===== src/rtl/instruction_fetch_pkg.sv =====
// instruction_fetch_pkg: fetch-stage state encodings, widths and decoder control bundle
package instruction_fetch_pkg;
  localparam int INSTR_WIDTH = 32;
  localparam int JUMP_INDEX_WIDTH = 26;
  typedef enum logic [1:0] {IF_S_REQ = 2'd0, IF_S_WAIT = 2'd1, IF_S_HOLD = 2'd2} if_state_t;
  typedef struct packed {
    logic jr;
    logic jmp;
    logic jal;
    logic branch;
    logic nbranch;
    logic zero;
  } ctrl_t;
endpackage


===== src/rtl/instruction_fetch_if.sv =====
// instruction_fetch_if: instruction-memory req/ack bus plus decode valid/ready handshake
interface instruction_fetch_if #(parameter int IMEM_ADDR_WIDTH = 14);
  import instruction_fetch_pkg::*;
  logic imem_req;
  logic [IMEM_ADDR_WIDTH-1:0] imem_addr;
  logic imem_ack;
  logic [INSTR_WIDTH-1:0] imem_rdata;
  logic [INSTR_WIDTH-1:0] Instruction;
  logic instr_valid;
  logic instr_ready;
  modport master(output imem_req, imem_addr, Instruction, instr_valid, input imem_ack, imem_rdata, instr_ready);
  modport slave(input imem_req, imem_addr, Instruction, instr_valid, output imem_ack, imem_rdata, instr_ready);
endinterface


===== src/rtl/instruction_fetch_next_pc_calc.sv =====
// instruction_fetch_next_pc_calc: priority mux Jr > Jmp/Jal > taken branch > sequential
module instruction_fetch_next_pc_calc
  import instruction_fetch_pkg::*;
(
  input  logic [31:0]                 i_pc_plus_4,
  input  logic [JUMP_INDEX_WIDTH-1:0] i_jump_index,
  input  logic [31:0]                 i_read_data_1,
  input  logic [31:0]                 i_sign_extend,
  input  ctrl_t                       i_ctrl,
  output logic [31:0]                 o_next_pc,
  output logic                        o_misalign
);
  logic w_taken;
  logic [31:0] w_branch_target;
  logic w_unused;
  assign w_unused = ^i_sign_extend[31:30];
  // Branch and nBranch together is illegal; Branch semantics take precedence
  always_comb begin
    w_taken = i_ctrl.branch ? i_ctrl.zero : (i_ctrl.nbranch & ~i_ctrl.zero);
    w_branch_target = i_pc_plus_4 + {i_sign_extend[29:0], 2'b00};
    o_next_pc = i_ctrl.jr ? {i_read_data_1[31:2], 2'b00}
              : (i_ctrl.jmp | i_ctrl.jal) ? {i_pc_plus_4[31:28], i_jump_index, 2'b00}
              : w_taken ? w_branch_target : i_pc_plus_4;
    o_misalign = i_ctrl.jr & |i_read_data_1[1:0];
  end
endmodule


===== src/rtl/instruction_fetch.sv =====
// instruction_fetch: PC, imem req/ack FSM and instruction hold register for the decoder.
// IFETCH_PERF_CNT_EN adds retired_cnt/stall_cnt performance counters.
module instruction_fetch
  import instruction_fetch_pkg::*;
#(
  parameter logic [31:0] RESET_PC        = 32'h0000_0000,
  parameter int          IMEM_ADDR_WIDTH = 14
) (
  input  logic                clk,
  input  logic                rst_n,
  input  logic                Jr,
  input  logic                Jmp,
  input  logic                Jal,
  input  logic                Branch,
  input  logic                nBranch,
  input  logic                Zero,
  input  logic [31:0]         Read_data_1,
  input  logic [31:0]         Sign_extend,
  instruction_fetch_if.master bus,
  output logic [31:0]         pc_plus_4,
  output logic [31:0]         link_addr,
  output logic                pc_misalign
`ifdef IFETCH_PERF_CNT_EN
  ,
  output logic [31:0]         retired_cnt,
  output logic [31:0]         stall_cnt
`endif
);
  if_state_t r_state, w_next_state;
  logic [31:0] r_pc, r_link, w_next_pc;
  logic [INSTR_WIDTH-1:0] r_instr;
  logic r_req, r_misalign, w_retire, w_ack, w_misalign;
  ctrl_t w_ctrl;
  assign w_ctrl = '{Jr, Jmp, Jal, Branch, nBranch, Zero};
  assign w_retire = r_state == IF_S_HOLD && bus.instr_ready;
  assign w_ack = r_state == IF_S_WAIT && bus.imem_ack;
  assign pc_plus_4 = r_pc + 32'd4;
  assign bus.imem_req = r_req;
  assign bus.imem_addr = r_pc[IMEM_ADDR_WIDTH+1:2];
  assign bus.Instruction = r_instr;
  assign bus.instr_valid = r_state == IF_S_HOLD;
  assign link_addr = r_link;
  assign pc_misalign = r_misalign;
  instruction_fetch_next_pc_calc u_next_pc (
    .i_pc_plus_4  (pc_plus_4),
    .i_jump_index (r_instr[JUMP_INDEX_WIDTH-1:0]),
    .i_read_data_1(Read_data_1),
    .i_sign_extend(Sign_extend),
    .i_ctrl       (w_ctrl),
    .o_next_pc    (w_next_pc),
    .o_misalign   (w_misalign)
  );
  always_comb begin
    w_next_state = r_state;
    w_next_state = r_state == IF_S_REQ ? IF_S_WAIT : w_ack ? IF_S_HOLD : w_retire ? IF_S_REQ : r_state;
  end
  always_ff @(posedge clk or negedge rst_n)
    if (!rst_n) r_state <= IF_S_REQ;
    else r_state <= w_next_state;
  // req is registered so it stays low through reset and rises only while waiting on memory
  always_ff @(posedge clk or negedge rst_n)
    if (!rst_n) begin
      r_pc <= RESET_PC;
      r_req <= 1'b0;
      r_instr <= '0;
      r_link <= '0;
      r_misalign <= 1'b0;
    end else begin
      r_req <= w_next_state == IF_S_WAIT;
      r_misalign <= w_retire & w_misalign;
      if (w_ack) r_instr <= bus.imem_rdata;
      if (w_retire) r_pc <= w_next_pc;
      if (w_retire && Jal) r_link <= pc_plus_4;
    end
`ifdef IFETCH_PERF_CNT_EN
  logic [31:0] r_retired, r_stall;
  assign retired_cnt = r_retired;
  assign stall_cnt = r_stall;
  always_ff @(posedge clk or negedge rst_n)
    if (!rst_n) begin
      r_retired <= '0;
      r_stall <= '0;
    end else begin
      if (w_retire) r_retired <= r_retired + 32'd1;
      if ((r_state == IF_S_WAIT && !bus.imem_ack) || (r_state == IF_S_HOLD && !bus.instr_ready))
        r_stall <= r_stall + 32'd1;
    end
`endif
endmodule


===== src/flat_wrapper.sv =====
// flat-port wrapper written by rule: the top's interface ports become plain ports
module instruction_fetch_flat import instruction_fetch_pkg::*;
#(
  parameter logic [31:0] RESET_PC        = 32'h0000_0000,
  parameter int          IMEM_ADDR_WIDTH = 14
)
  (clk, rst_n, Jr, Jmp, Jal, Branch, nBranch, Zero, Read_data_1, Sign_extend, pc_plus_4, link_addr, pc_misalign, bus_imem_req, bus_imem_addr, bus_Instruction, bus_instr_valid, bus_imem_ack, bus_imem_rdata, bus_instr_ready);
  instruction_fetch_if #(.IMEM_ADDR_WIDTH(IMEM_ADDR_WIDTH)) bus_i ();
  input  logic clk;
  input  logic rst_n;
  input  logic Jr;
  input  logic Jmp;
  input  logic Jal;
  input  logic Branch;
  input  logic nBranch;
  input  logic Zero;
  input  logic [31:0] Read_data_1;
  input  logic [31:0] Sign_extend;
  output logic [31:0] pc_plus_4;
  output logic [31:0] link_addr;
  output logic pc_misalign;
  output wire logic [$bits(bus_i.imem_req)-1:0] bus_imem_req;
  output wire logic [$bits(bus_i.imem_addr)-1:0] bus_imem_addr;
  output wire logic [$bits(bus_i.Instruction)-1:0] bus_Instruction;
  output wire logic [$bits(bus_i.instr_valid)-1:0] bus_instr_valid;
  input wire logic [$bits(bus_i.imem_ack)-1:0] bus_imem_ack;
  input wire logic [$bits(bus_i.imem_rdata)-1:0] bus_imem_rdata;
  input wire logic [$bits(bus_i.instr_ready)-1:0] bus_instr_ready;
  assign bus_imem_req = bus_i.imem_req;
  assign bus_imem_addr = bus_i.imem_addr;
  assign bus_Instruction = bus_i.Instruction;
  assign bus_instr_valid = bus_i.instr_valid;
  assign bus_i.imem_ack = bus_imem_ack;
  assign bus_i.imem_rdata = bus_imem_rdata;
  assign bus_i.instr_ready = bus_instr_ready;
  instruction_fetch #(.RESET_PC(RESET_PC), .IMEM_ADDR_WIDTH(IMEM_ADDR_WIDTH)) u_core (.clk(clk), .rst_n(rst_n), .Jr(Jr), .Jmp(Jmp), .Jal(Jal), .Branch(Branch), .nBranch(nBranch), .Zero(Zero), .Read_data_1(Read_data_1), .Sign_extend(Sign_extend), .bus(bus_i), .pc_plus_4(pc_plus_4), .link_addr(link_addr), .pc_misalign(pc_misalign));
endmodule

===== config.mk =====
export PLATFORM = asap7
export DESIGN_NAME = instruction_fetch_flat
export DESIGN_NICKNAME = d
export VERILOG_FILES = /design/src/rtl/instruction_fetch_pkg.sv /design/src/rtl/instruction_fetch_if.sv /design/src/rtl/instruction_fetch_next_pc_calc.sv /design/src/rtl/instruction_fetch.sv /design/src/flat_wrapper.sv
export SDC_FILE = /design/constraint.sdc
export NUM_CORES = 1
export LEC_CHECK = 0
export BUFFER_PORTS_ARGS = -buffer_cell BUFx2_ASAP7_75t_R
export CORE_MARGIN = 0.75
export CORE_UTILIZATION = 40
export CORNER = WC
export DETAILED_ROUTE_END_ITERATION = 6
export MAX_ROUTING_LAYER = M5
export PLACE_DENSITY = 0.67
export SYNTH_ARGS = -nofsm -noshare
export SYNTH_HDL_FRONTEND = slang
export SYNTH_SLANG_ARGS = --single-unit

===== constraint.sdc =====
# times in ps, capacitances in fF
create_clock -name clk -period 1170 [get_ports clk]
set_input_delay 175.5 -clock clk [delete_from_list [all_inputs] [get_ports clk]]
set_output_delay 175.5 -clock clk [all_outputs]
set_load 5 [all_outputs]

==> results of run 1 <==
==> flip-flops by register name, summed over array words and instances, names as in the netlist <==
name                    count
u_core.pc_misalign          1
u_core.r_pc                30
u_core.bus.Instruction     32
u_core.bus.imem_req         1
u_core.r_state              2
u_core.link_addr           30
==> area by class of cell <==
cell class	count	area share [%]
clock inverters	7	0.861
repair buffers	227	10.3
well taps	138	2.50
clock buffers	9	0.571
flip-flops and latches	96	22.6
inverters	141	3.85
multi-input cells	819	56.5
tie cells	100	2.72
==> layer usage <==
| metal | vias to the layer above | share of wire [%] |
|---|---|---|
| M6 | 0 | 0 |
| M2 | 6589 | 38 |
| M1 | 4374 | - |
| M5 | 0 | 3.5 |
| M7 | - | 0 |
| M3 | 895 | 46 |
| M4 | 127 | 13 |
==> metrics by stage <==
| step | cells | power [W] |
|---|---|---|
| global route | 1537 | 0.000139 |
| global placement | 1521 | 0.0000893 |
| floorplan | 1259 | 0.0000798 |
| detailed placement | 1521 | 0.0000894 |
| CTS | 1537 | 0.000135 |
| finish | 1537 | 0.000135 |
==> worst register-to-register path, stage delays in order (launching register included) <==
cell and delay [ps]:
DFFASRHQNx1 156, OR5x1 141, OR4x1 150, OR3x1 97
AND3x1 51, OR4x1 59, OA211x2 61, OA31x2 55
OA211x2 70, OR5x1 81, NAND3x1 30, OA211x2 42
==> cell families (layout without fill, tap and decap cells) <==
kind of cell,after synthesis,after routing,synth area share [%]
simple gates,398,398,26.6
compound gates,334,334,28.3
buf+inv,244,384,9.94
flops,96,96,25.7
xor+xnor,61,61,6.91
fa+ha+maj,26,26,2.51
other cells,2,100,0.0618
==> cell usage in the layout (no fill, tap or decap), types with 13 or more instances in the layout <==
master,instances
NOR2x1,65
XNOR2x2,49
OA211x2,50
DFFASRHQNx1,96
OAI21x1,24
AND2x2,73
OA31x2,13
TIEHIx1,96
OR3x1,57
AO21x1,116
MAJx2,24
INVx1,139
NAND2x1,48
BUFx2,223
OR4x1,26
OR2x2,25
OA21x2,40
AOI21x1,25
AO221x1,18
AND3x1,52
NOR3x1,13
==> power groups by stage <==
stage          registers [W]  logic [W]  clock network [W]
2_1_floorplan      0.0000534  0.0000264                  0
3_3_place_gp       0.0000534  0.0000359                  0
3_5_place_dp       0.0000534  0.0000361                  0
4_1_cts            0.0000516  0.0000362          0.0000470
5_1_grt            0.0000516  0.0000381          0.0000496
6_report           0.0000516  0.0000365          0.0000465
==> worst max-delay path by stage <==
stage	cells past startpoint	slack, ps	to	start
2_1_floorplan	17	198	u_core.r_pc[11]	u_core.r_pc[2]
3_3_place_gp	11	175	u_core.r_pc[30]	u_core.r_pc[2]
3_5_place_dp	11	173	u_core.r_pc[30]	u_core.r_pc[2]
4_1_cts	7	124	pc_plus_4[31]	u_core.r_pc[2]
5_1_grt	7	101	pc_plus_4[31]	u_core.r_pc[2]
6_report	7	126	pc_plus_4[31]	u_core.r_pc[2]
==> out/qor.yml, run 1 <==
wl_per_cell_um: 2.56
ys_seq_area_share_pct: 25.7
grt_overflow: 0
crit_family: "simple AND/OR/NAND/NOR gates"
hold_path_end: "u_core.r_state[1]"
status: "finished clean"
fmax_ghz: 0.958
area_delta_synth_final_pct: 13.7
r2r.worst_path.cells: 11
synth-main-ff-cell: "DFFASRHQNx1"
netlist_top_cells_count: "140 x INVx1, 117 x AO21x1, 97 x BUFx2, 96 x DFFASRHQNx1, 73 x AND2x2"
fin_util_pct: 46.0
place_ws_ps: 173
seqPwrFrac_pct: 38.3
synth_seq_cells: 96
drv_slew: 0
cts_num_sinks: 96
min_from: "bus_instr_ready"
ios: 219
m4WireLength_um: 507
die_w_um: 20.3
use_m3_pct: 21.9
gr-usage-m2_pct: 26.8
worstReg2RegEnd: "u_core.r_pc[30]"
slew_headroom_pct: 13.1
whs_ps: 83.0
switching_share_pct: 38.1
drtPass1Iterations: 4
crit_top_cell: "OR4x1"
start_kind: "flip-flop"
critical_path_buf_inv_count: 1
fp-row-count: 69
post-dp-hpwl_um: 3010
grt_max_degree: 52
combPwrFrac_pct: 27.1
final-hold-violation-count: 0
vias_per_cell: 7.80
layout.area.seq_um2: 36.4
yosys_warnings: 1
peakVddDrop_mv: 0.566
arrival_ps: 868
cts_hold_buf: 0
ys_top_cells_by_area: "DFFASRHQNx1 26%, AO21x1 7.2%, XNOR2x2 5.6%"
fin_ws_ps: 126
fin_crit_ps: 1044
routed-via-count: 12000
die_area_um2: 412
cts.clk_slew.worst_paths_ps: 53
worst_pin_slew_ps: 278
internal_power_w: 0.0000815
post-route-drc-count: 0
h-tree-depth: 3
yosys.area.top_type_share_pct: 25.7
dr_wl_m3_um: 1800
finClkSkew_ps: 9.61
period_share_pct: 89.2
clockPowerShare_pct: 34.6
synthesis.area_um2: 142
drive_gt1_share_pct: 39.9
first_global_vias: 10700
setup_tns_ps: 0
root_buffer: "BUFx4"
path_cells: "OR5x1 > OR4x1 > OR4x1 > OR3x1 > NOR2x1 > XNOR2x2 > BUFx2"
synthCells: 1161
syn_area_per_cell_um2: 0.122
clk_latency_ps: 106
p_sw_w: 0.0000512
min_path_type: "in -> reg"
finalInstanceArea_um2: 161
tritoncts: "done"
hold-path-cell-count: 2
track_usage_pct: 14.8
die_height_um: 20.3
m2_length_um: 1490
crit_required_ps: 995
p_leak_nw: 1880
totalWireLength_um: 3930
diodes: 0
cpPeakStageDelay_ps: 156
grt_use_m4_pct: 4.41
cts_setup_buffers: 0
drv_cap: 0
synth.most_common_cell: "INVx1"
crit_fanout: 17
post_cts_resized: 0
dr.first_iter.drc_count: 331
worst_path_max_delay_cell: "DFFASRHQNx1"
cts_buffers: 9
detail-route-antenna-nets: 0
synth.distinct_cells: 43
start_util_pct: 40.4
gp_congestion: 0.682
endpoint_kind: "output port"
grt_pass1_wl_um: 5840
post_dp_cell_area_um2: 159
multi_input_area_um2: 91.0
power_density_nw_per_um2: 836
nFillCells: 1880
busiest_layer: "M2"
io_buffers: 212
synth_top_area_cell: "DFFASRHQNx1"
setup_viol: 0
crit_type: "reg -> out"
rsz0062_at_grt: "no"
core_area_um2: 350
reg2reg_slack_ps: 148
clk_path_buf_depth: 2
async_reset_ff_share_pct: 100
layout.nets: 1502
worstReg2RegStart: "u_core.r_pc[2]"
Note: power is estimated with default switching activity, not from simulation.
==> inputs of run 2 (changes only) <==
- CTS_BUF_LIST: default -> BUFx16f_ASAP7_75t_R
- SLEW_MARGIN: default -> 0
- clock period: 1170 -> 1270 ps (I/O delays scaled with it)
==> run 2 against run 1 <==
Against the previous run: sequential share of layout area down 0.30 points; hold slack better by 19 ps; clock-buffer cell count is the same; via count down 0.94%; largest cell class unchanged; sequential cell count unchanged; clock skew decreased by 1.7 ps; register-to-register slack gained 92 ps; critical path depth increased by 4; global-route usage is 0.064 points higher; cell count hardly changed.
==> out/qor.yml, run 2 (synthesis gave the netlist of run 1 again) <==
routed-via-count: 11900  # -0.94%
clockPowerShare_pct: 47.5  # +13 points
root_buffer: "BUFx16f"
core_area_um2: 350  # unchanged
diodes: 0  # unchanged
crit_required_ps: 1308  # +313 ps
reg2reg_slack_ps: 240  # +92 ps
ios: 219  # unchanged
layout.nets: 1501  # -0.067%
total_power_w: 0.000157  # +17%
finalInstanceArea_um2: 163  # +1.3%
worstReg2RegEnd: "u_core.r_pc[30]"
path_cells: "OR5x1 > OR4x1 > OR3x1 > AND3x1 > OR4x1 > OA211x2 > OA31x2 > OA211x2 > OR5x1 > NAND3x1 > OA211x2"
final_common_cell: "BUFx2"
io_buffers: 212  # unchanged
min_from: "u_core.link_addr[8]"
h-tree-depth: 3  # unchanged
track_usage_pct: 14.9  # +0.064 points
r2r.worst_path.cells: 11  # unchanged
detail-route-antenna-nets: 0  # unchanged
cts_buffers: 9  # unchanged
m2_length_um: 1510  # +1.4%
post-dp-hpwl_um: 3010  # about the same
gp_congestion: 0.659  # -3.3%
status: "finished clean"
slew_headroom_pct: 11.8  # -1.3 points
largest_register_ffs: 32  # unchanged
die_height_um: 20.3  # unchanged
dr_wl_m3_um: 1850  # +2.9%
hold-path-cell-count: 2  # unchanged
seqPwrFrac_pct: 30.7  # -7.6 points
post-route-drc-count: 0  # unchanged
die_w_um: 20.3  # unchanged
totalWireLength_um: 3960  # +0.56%
grt_overflow: 0  # unchanged
p_sw_w: 0.0000512  # about the same
grt_max_degree: 71  # +37%
clk_path_buf_depth: 2  # unchanged
fp-row-count: 69  # unchanged
cts_setup_buffers: 0  # unchanged
crit_type: "reg -> reg"
fin_util_pct: 46.6  # +0.62 points
worst_pin_slew_ps: 282  # +4.21 ps
final-hold-violation-count: 0  # unchanged
final_cell_mix: "221 x BUFx2, 139 x INVx1, 116 x AO21x1"
endpoint_kind: "flip-flop"
start_kind: "flip-flop"
fin_crit_ps: 1030
cts_num_sinks: 96  # unchanged
arrival_ps: 1068  # +199 ps
post_dp_cell_area_um2: 158  # -0.15%
vias_per_cell: 7.73  # -0.88%
power_density_nw_per_um2: 963  # +15%
area_delta_synth_final_pct: 15.2
worst_path_max_delay_cell: "DFFASRHQNx1"
cpPeakStageDelay_ps: 156  # about the same
wl_per_cell_um: 2.58  # +0.62%
period_share_pct: 81.1
setup_tns_ps: 0  # unchanged
drtPass1Iterations: 4  # unchanged
worstReg2RegStart: "u_core.r_pc[4]"
start_util_pct: 40.4  # unchanged
setup_viol: 0  # unchanged
die_area_um2: 412  # unchanged
switching_share_pct: 32.6  # -5.4 points
crit_top_cell: "OA211x2"
grt_pass1_wl_um: 5870  # +0.44%
clk_latency_ps: 74  # -32 ps
p_leak_nw: 1940  # +3.0%
min_path_type: "reg -> reg"
internal_power_w: 0.000104  # +27%
combPwrFrac_pct: 21.8  # -5.3 points
drive_gt1_share_pct: 39.8  # -0.043 points
peakVddDrop_mv: 0.726  # +28%
m4WireLength_um: 472  # -6.9%
crit_fanout: 17  # unchanged
drv_slew: 0  # unchanged
first_global_vias: 10700  # +0.056%
fmax_ghz: 0.971
tritoncts: "done"
drv_cap: 0  # unchanged
finClkSkew_ps: 7.95  # -1.66 ps
rsz0062_at_grt: "no"
cts_hold_buf: 0  # unchanged
dr.first_iter.drc_count: 241  # -27%
whs_ps: 102  # +18.9 ps
hold_path_end: "u_core.link_addr[8]"
post_cts_resized: 0  # unchanged
cts.clk_slew.worst_paths_ps: 20  # -32 ps
## run 2: cell types whose count changed in the layout (fill, tap and decap cells not counted)
| cell | change |
|---|---|
| INVx8 | +1 |
| CKINVDCx6p67 | -1 |
| BUFx2 | -2 |
| BUFx3 | -1 |
| BUFx4 | -9 |
| BUFx16f | +11 |
| INVx5 | +1 |
| INVx6 | -1 |
## run 2: layer usage
metal  track usage (%)  up-vias  part of all wire, %
M1                   -     4372                    -
M2                27.0     6512                   38
M3                22.2      860                   47
M4                4.03      128                   12
M5                2.79        0                  3.1
M6                   -        0                    0
M7                   -        -                    0
## run 2: worst max-delay path, delay by kind of cell, from the launching register on
| kind | cells | cell delay (ps) |
|---|---|---|
| AO/OA/AOI/OAI | 4 | 224 |
| flip-flops | 1 | 156 |
| AND/OR/NAND/NOR | 7 | 605 |
## run 2: area by class of cell
cell class / instances / area (um^2)
Tie cell: 100 / 4.37
Tap cell: 138 / 4.02
Inverter: 141 / 6.20
Clock buffer: 9 / 2.89
Multi-Input combinational cell: 819 / 91.0
Fill cell: 1875 / 187
Sequential cell: 96 / 36.4
Clock inverter: 7 / 1.17
Timing Repair Buffer: 226 / 17.1
## run 2: metrics by stage
stage	std cells	setup WS [ps]
finish	1536	240
global route	1536	222
CTS	1534	242
detailed placement	1518	256
global placement	1518	264
floorplan	1259	298
## run 2: how the worst max path moves through the flow
stage	endpoint	from	slack, ps	depth (start not counted)
after floorplan	u_core.r_pc[11]	u_core.r_pc[2]	298	17
after global placement	u_core.r_pc[30]	u_core.r_pc[4]	264	11
after detailed placement	u_core.r_pc[30]	u_core.r_pc[4]	256	11
after CTS	pc_plus_4[31]	u_core.r_pc[4]	242	7
after global routing	pc_plus_4[31]	u_core.r_pc[4]	222	7
final	u_core.r_pc[30]	u_core.r_pc[4]	240	11
## run 2: power groups by stage
stage / clock (W) / combinational (W) / sequential (W)
2_1_floorplan: 0 / 0.0000244 / 0.0000492
3_3_place_gp: 0 / 0.0000332 / 0.0000492
3_5_place_dp: 0 / 0.0000334 / 0.0000492
4_1_cts: 0.0000753 / 0.0000335 / 0.0000482
5_1_grt: 0.0000777 / 0.0000358 / 0.0000481
6_report: 0.0000746 / 0.0000343 / 0.0000481
==> inputs of run 3 (changes only) <==
- PLACE_DENSITY: 0.67 -> 0.7
- clock period: 1270 -> 860 ps (I/O delays scaled with it)
==> run 3 against run 2 <==
Against the previous run: design area up 1.1%; maximum frequency up 21%; non-clock buffer count up 37; register-to-register slack worse by 230 ps; clock skew up 1.4 ps; core utilization up 0.53 points; via count up 1.5%; sequential cell count unchanged; hold slack worse by 27 ps; critical path type unchanged; largest power group unchanged.
==> out/qor.yml, run 3 (synthesis gave the netlist of run 1 again) <==
status: "finished clean"
combPwrFrac_pct: 22.2  # +0.4 points
start_kind: "flip-flop"
ios: 219  # unchanged
cts_buffers: 9  # unchanged
post-route-drc-count: 0  # unchanged
worst_pin_slew_ps: 257  # -25.2 ps
detail-route-antenna-nets: 0  # unchanged
setup_viol: 0  # unchanged
io_buffers: 212  # unchanged
vias_per_cell: 7.66  # -0.87%
rsz0062_at_grt: "no"
h-tree-depth: 3  # unchanged
post-dp-hpwl_um: 3080  # +2.1%
area_delta_synth_final_pct: 16.6
grt_max_degree: 56  # -21%
layout.nets: 1538  # +2.5%
clk_latency_ps: 73  # about the same
min_path_type: "in -> reg"
core_area_um2: 350  # unchanged
cts_num_sinks: 96  # unchanged
cpPeakStageDelay_ps: 115  # -40 ps
drv_slew: 0  # unchanged
endpoint_kind: "flip-flop"
crit_required_ps: 898  # -410 ps
largest_register_ffs: 32  # unchanged
diodes: 0  # unchanged
fin_crit_ps: 848  # -182 ps
switching_share_pct: 31.6  # -1.0 points
final_common_cell: "BUFx2"
p_sw_w: 0.0000705  # +38%
clk_path_buf_depth: 2  # unchanged
worst_path_max_delay_cell: "DFFASRHQNx1"
reg2reg_slack_ps: 12  # -228 ps
fin_ws_ps: 12.0  # -228 ps
whs_ps: 74.8  # -27.1 ps
clockPowerShare_pct: 46.0  # -1.5 points
totalWireLength_um: 3950  # about the same
root_buffer: "BUFx16f"
slew_headroom_pct: 19.7  # +7.9 points
crit_family: "simple AND/OR/NAND/NOR gates"
seqPwrFrac_pct: 31.9  # +1.2 points
total_power_w: 0.000223  # +42%
finalInstanceArea_um2: 165  # +1.1%
crit_type: "reg -> reg"
arrival_ps: 886  # -182 ps
die_height_um: 20.3  # unchanged
wl_per_cell_um: 2.51  # -2.4%
dr.first_iter.drc_count: 340  # +41%
routed-via-count: 12100  # +1.5%
fp-row-count: 69  # unchanged
final-hold-violation-count: 0  # unchanged
power_density_nw_per_um2: 1350  # +41%
final_cell_mix: "252 x BUFx2, 139 x INVx1, 115 x AO21x1"
grt_pass1_wl_um: 5890  # +0.34%
start_util_pct: 40.4  # unchanged
post_dp_cell_area_um2: 161  # +1.8%
grt_overflow: 0  # unchanged
crit_top_cell: "XNOR2x2"
gp_congestion: 0.654  # -0.79%
die_w_um: 20.3  # unchanged
drive_gt1_share_pct: 41.7  # +1.8 points
die_area_um2: 412  # unchanged
cts_hold_buf: 0  # unchanged
tritoncts: "done"
p_leak_nw: 2000  # +3.3%
fmax_ghz: 1.18  # +21%
peakVddDrop_mv: 1.31  # +81%
internal_power_w: 0.000151  # +45%
critical_path_buf_inv_count: 2  # +2
period_share_pct: 98.6  # +18 points
nFillCells: 1857  # -0.96%
track_usage_pct: 14.9  # +0.024 points
crit_fanout: 10  # -7
drv_cap: 0  # unchanged
place_ws_ps: 5.64  # -251 ps
drtPass1Iterations: 4  # unchanged
path_cells: "OR5x1 > BUFx3 > OR3x1 > XNOR2x2 > INVx2 > XNOR2x2 > OR2x2 > OR5x1 > NAND2x1 > AO221x1 > XNOR2x2 > AND4x1 > OR3x1"
first_global_vias: 10700  # +0.37%
finClkSkew_ps: 9.38  # +1.43 ps
cts.clk_slew.worst_paths_ps: 18  # -2 ps
## run 3: routing by layer
metal / up-vias / routed length, um / global-route usage, % / share of wire, %
M1: 4446 / - / - / -
M2: 6632 / 1500 / 26.9 / 38
M3: 841 / 1840 / 22.2 / 46
M4: 133 / 492 / 4.31 / 12
M5: 0 / 120 / 2.67 / 3.0
M6: 0 / 0 / - / 0
M7: - / 0 / - / 0
## run 3: repair_timing
action / in CTS / in global routing
resized for setup: 1 / 5
endpoints found under the setup margin: 1 / 6
setup buffers: 0 / 2
## run 3: final cells by class
type / instances / area, um^2 / area share, %
multi-input combinational: 819 / 91.0 / 55.2
sequential: 96 / 36.4 / 22.1
timing repair buffer: 263 / 19.6 / 11.9
inverter: 141 / 6.20 / 3.76
tie: 100 / 4.37 / 2.65
tap: 138 / 4.02 / 2.44
clock buffer: 9 / 2.89 / 1.75
clock inverter: 7 / 0.481 / 0.292
## run 3: power by group through the flow
stage	sequential [W]	clock (W)	combinational, W
after floorplan	0.0000725	0	0.0000354
after global placement	0.0000725	0	0.0000487
after detailed placement	0.0000725	0	0.0000489
after CTS	0.0000711	0.000103	0.0000491
after global routing	0.0000711	0.000107	0.0000517
final	0.0000711	0.000103	0.0000495
## run 3: final timing paths
kind	startpoint	endpoint	depth (start not counted)
setup reg to reg	u_core.r_pc[3]	u_core.r_pc[24]	13
hold / removal	bus_instr_ready	u_core.r_state[1]	2
max in group asynchronous	rst_n	u_core.r_pc[9]	2
min in group asynchronous	rst_n	u_core.link_addr[31]	1
hold reg to reg	u_core.r_state[0]	u_core.r_state[1]	1
setup / recovery	u_core.r_pc[3]	u_core.r_pc[24]	13
## run 3: metrics by stage
stage                     cells  setup TNS, ps  util (%)
final                      1573              0      47.1
after global routing       1573              0      47.1
after CTS                  1571              0      47.0
after detailed placement   1555              0      46.1
after global placement     1555              0      46.1
after floorplan            1259           -393         -
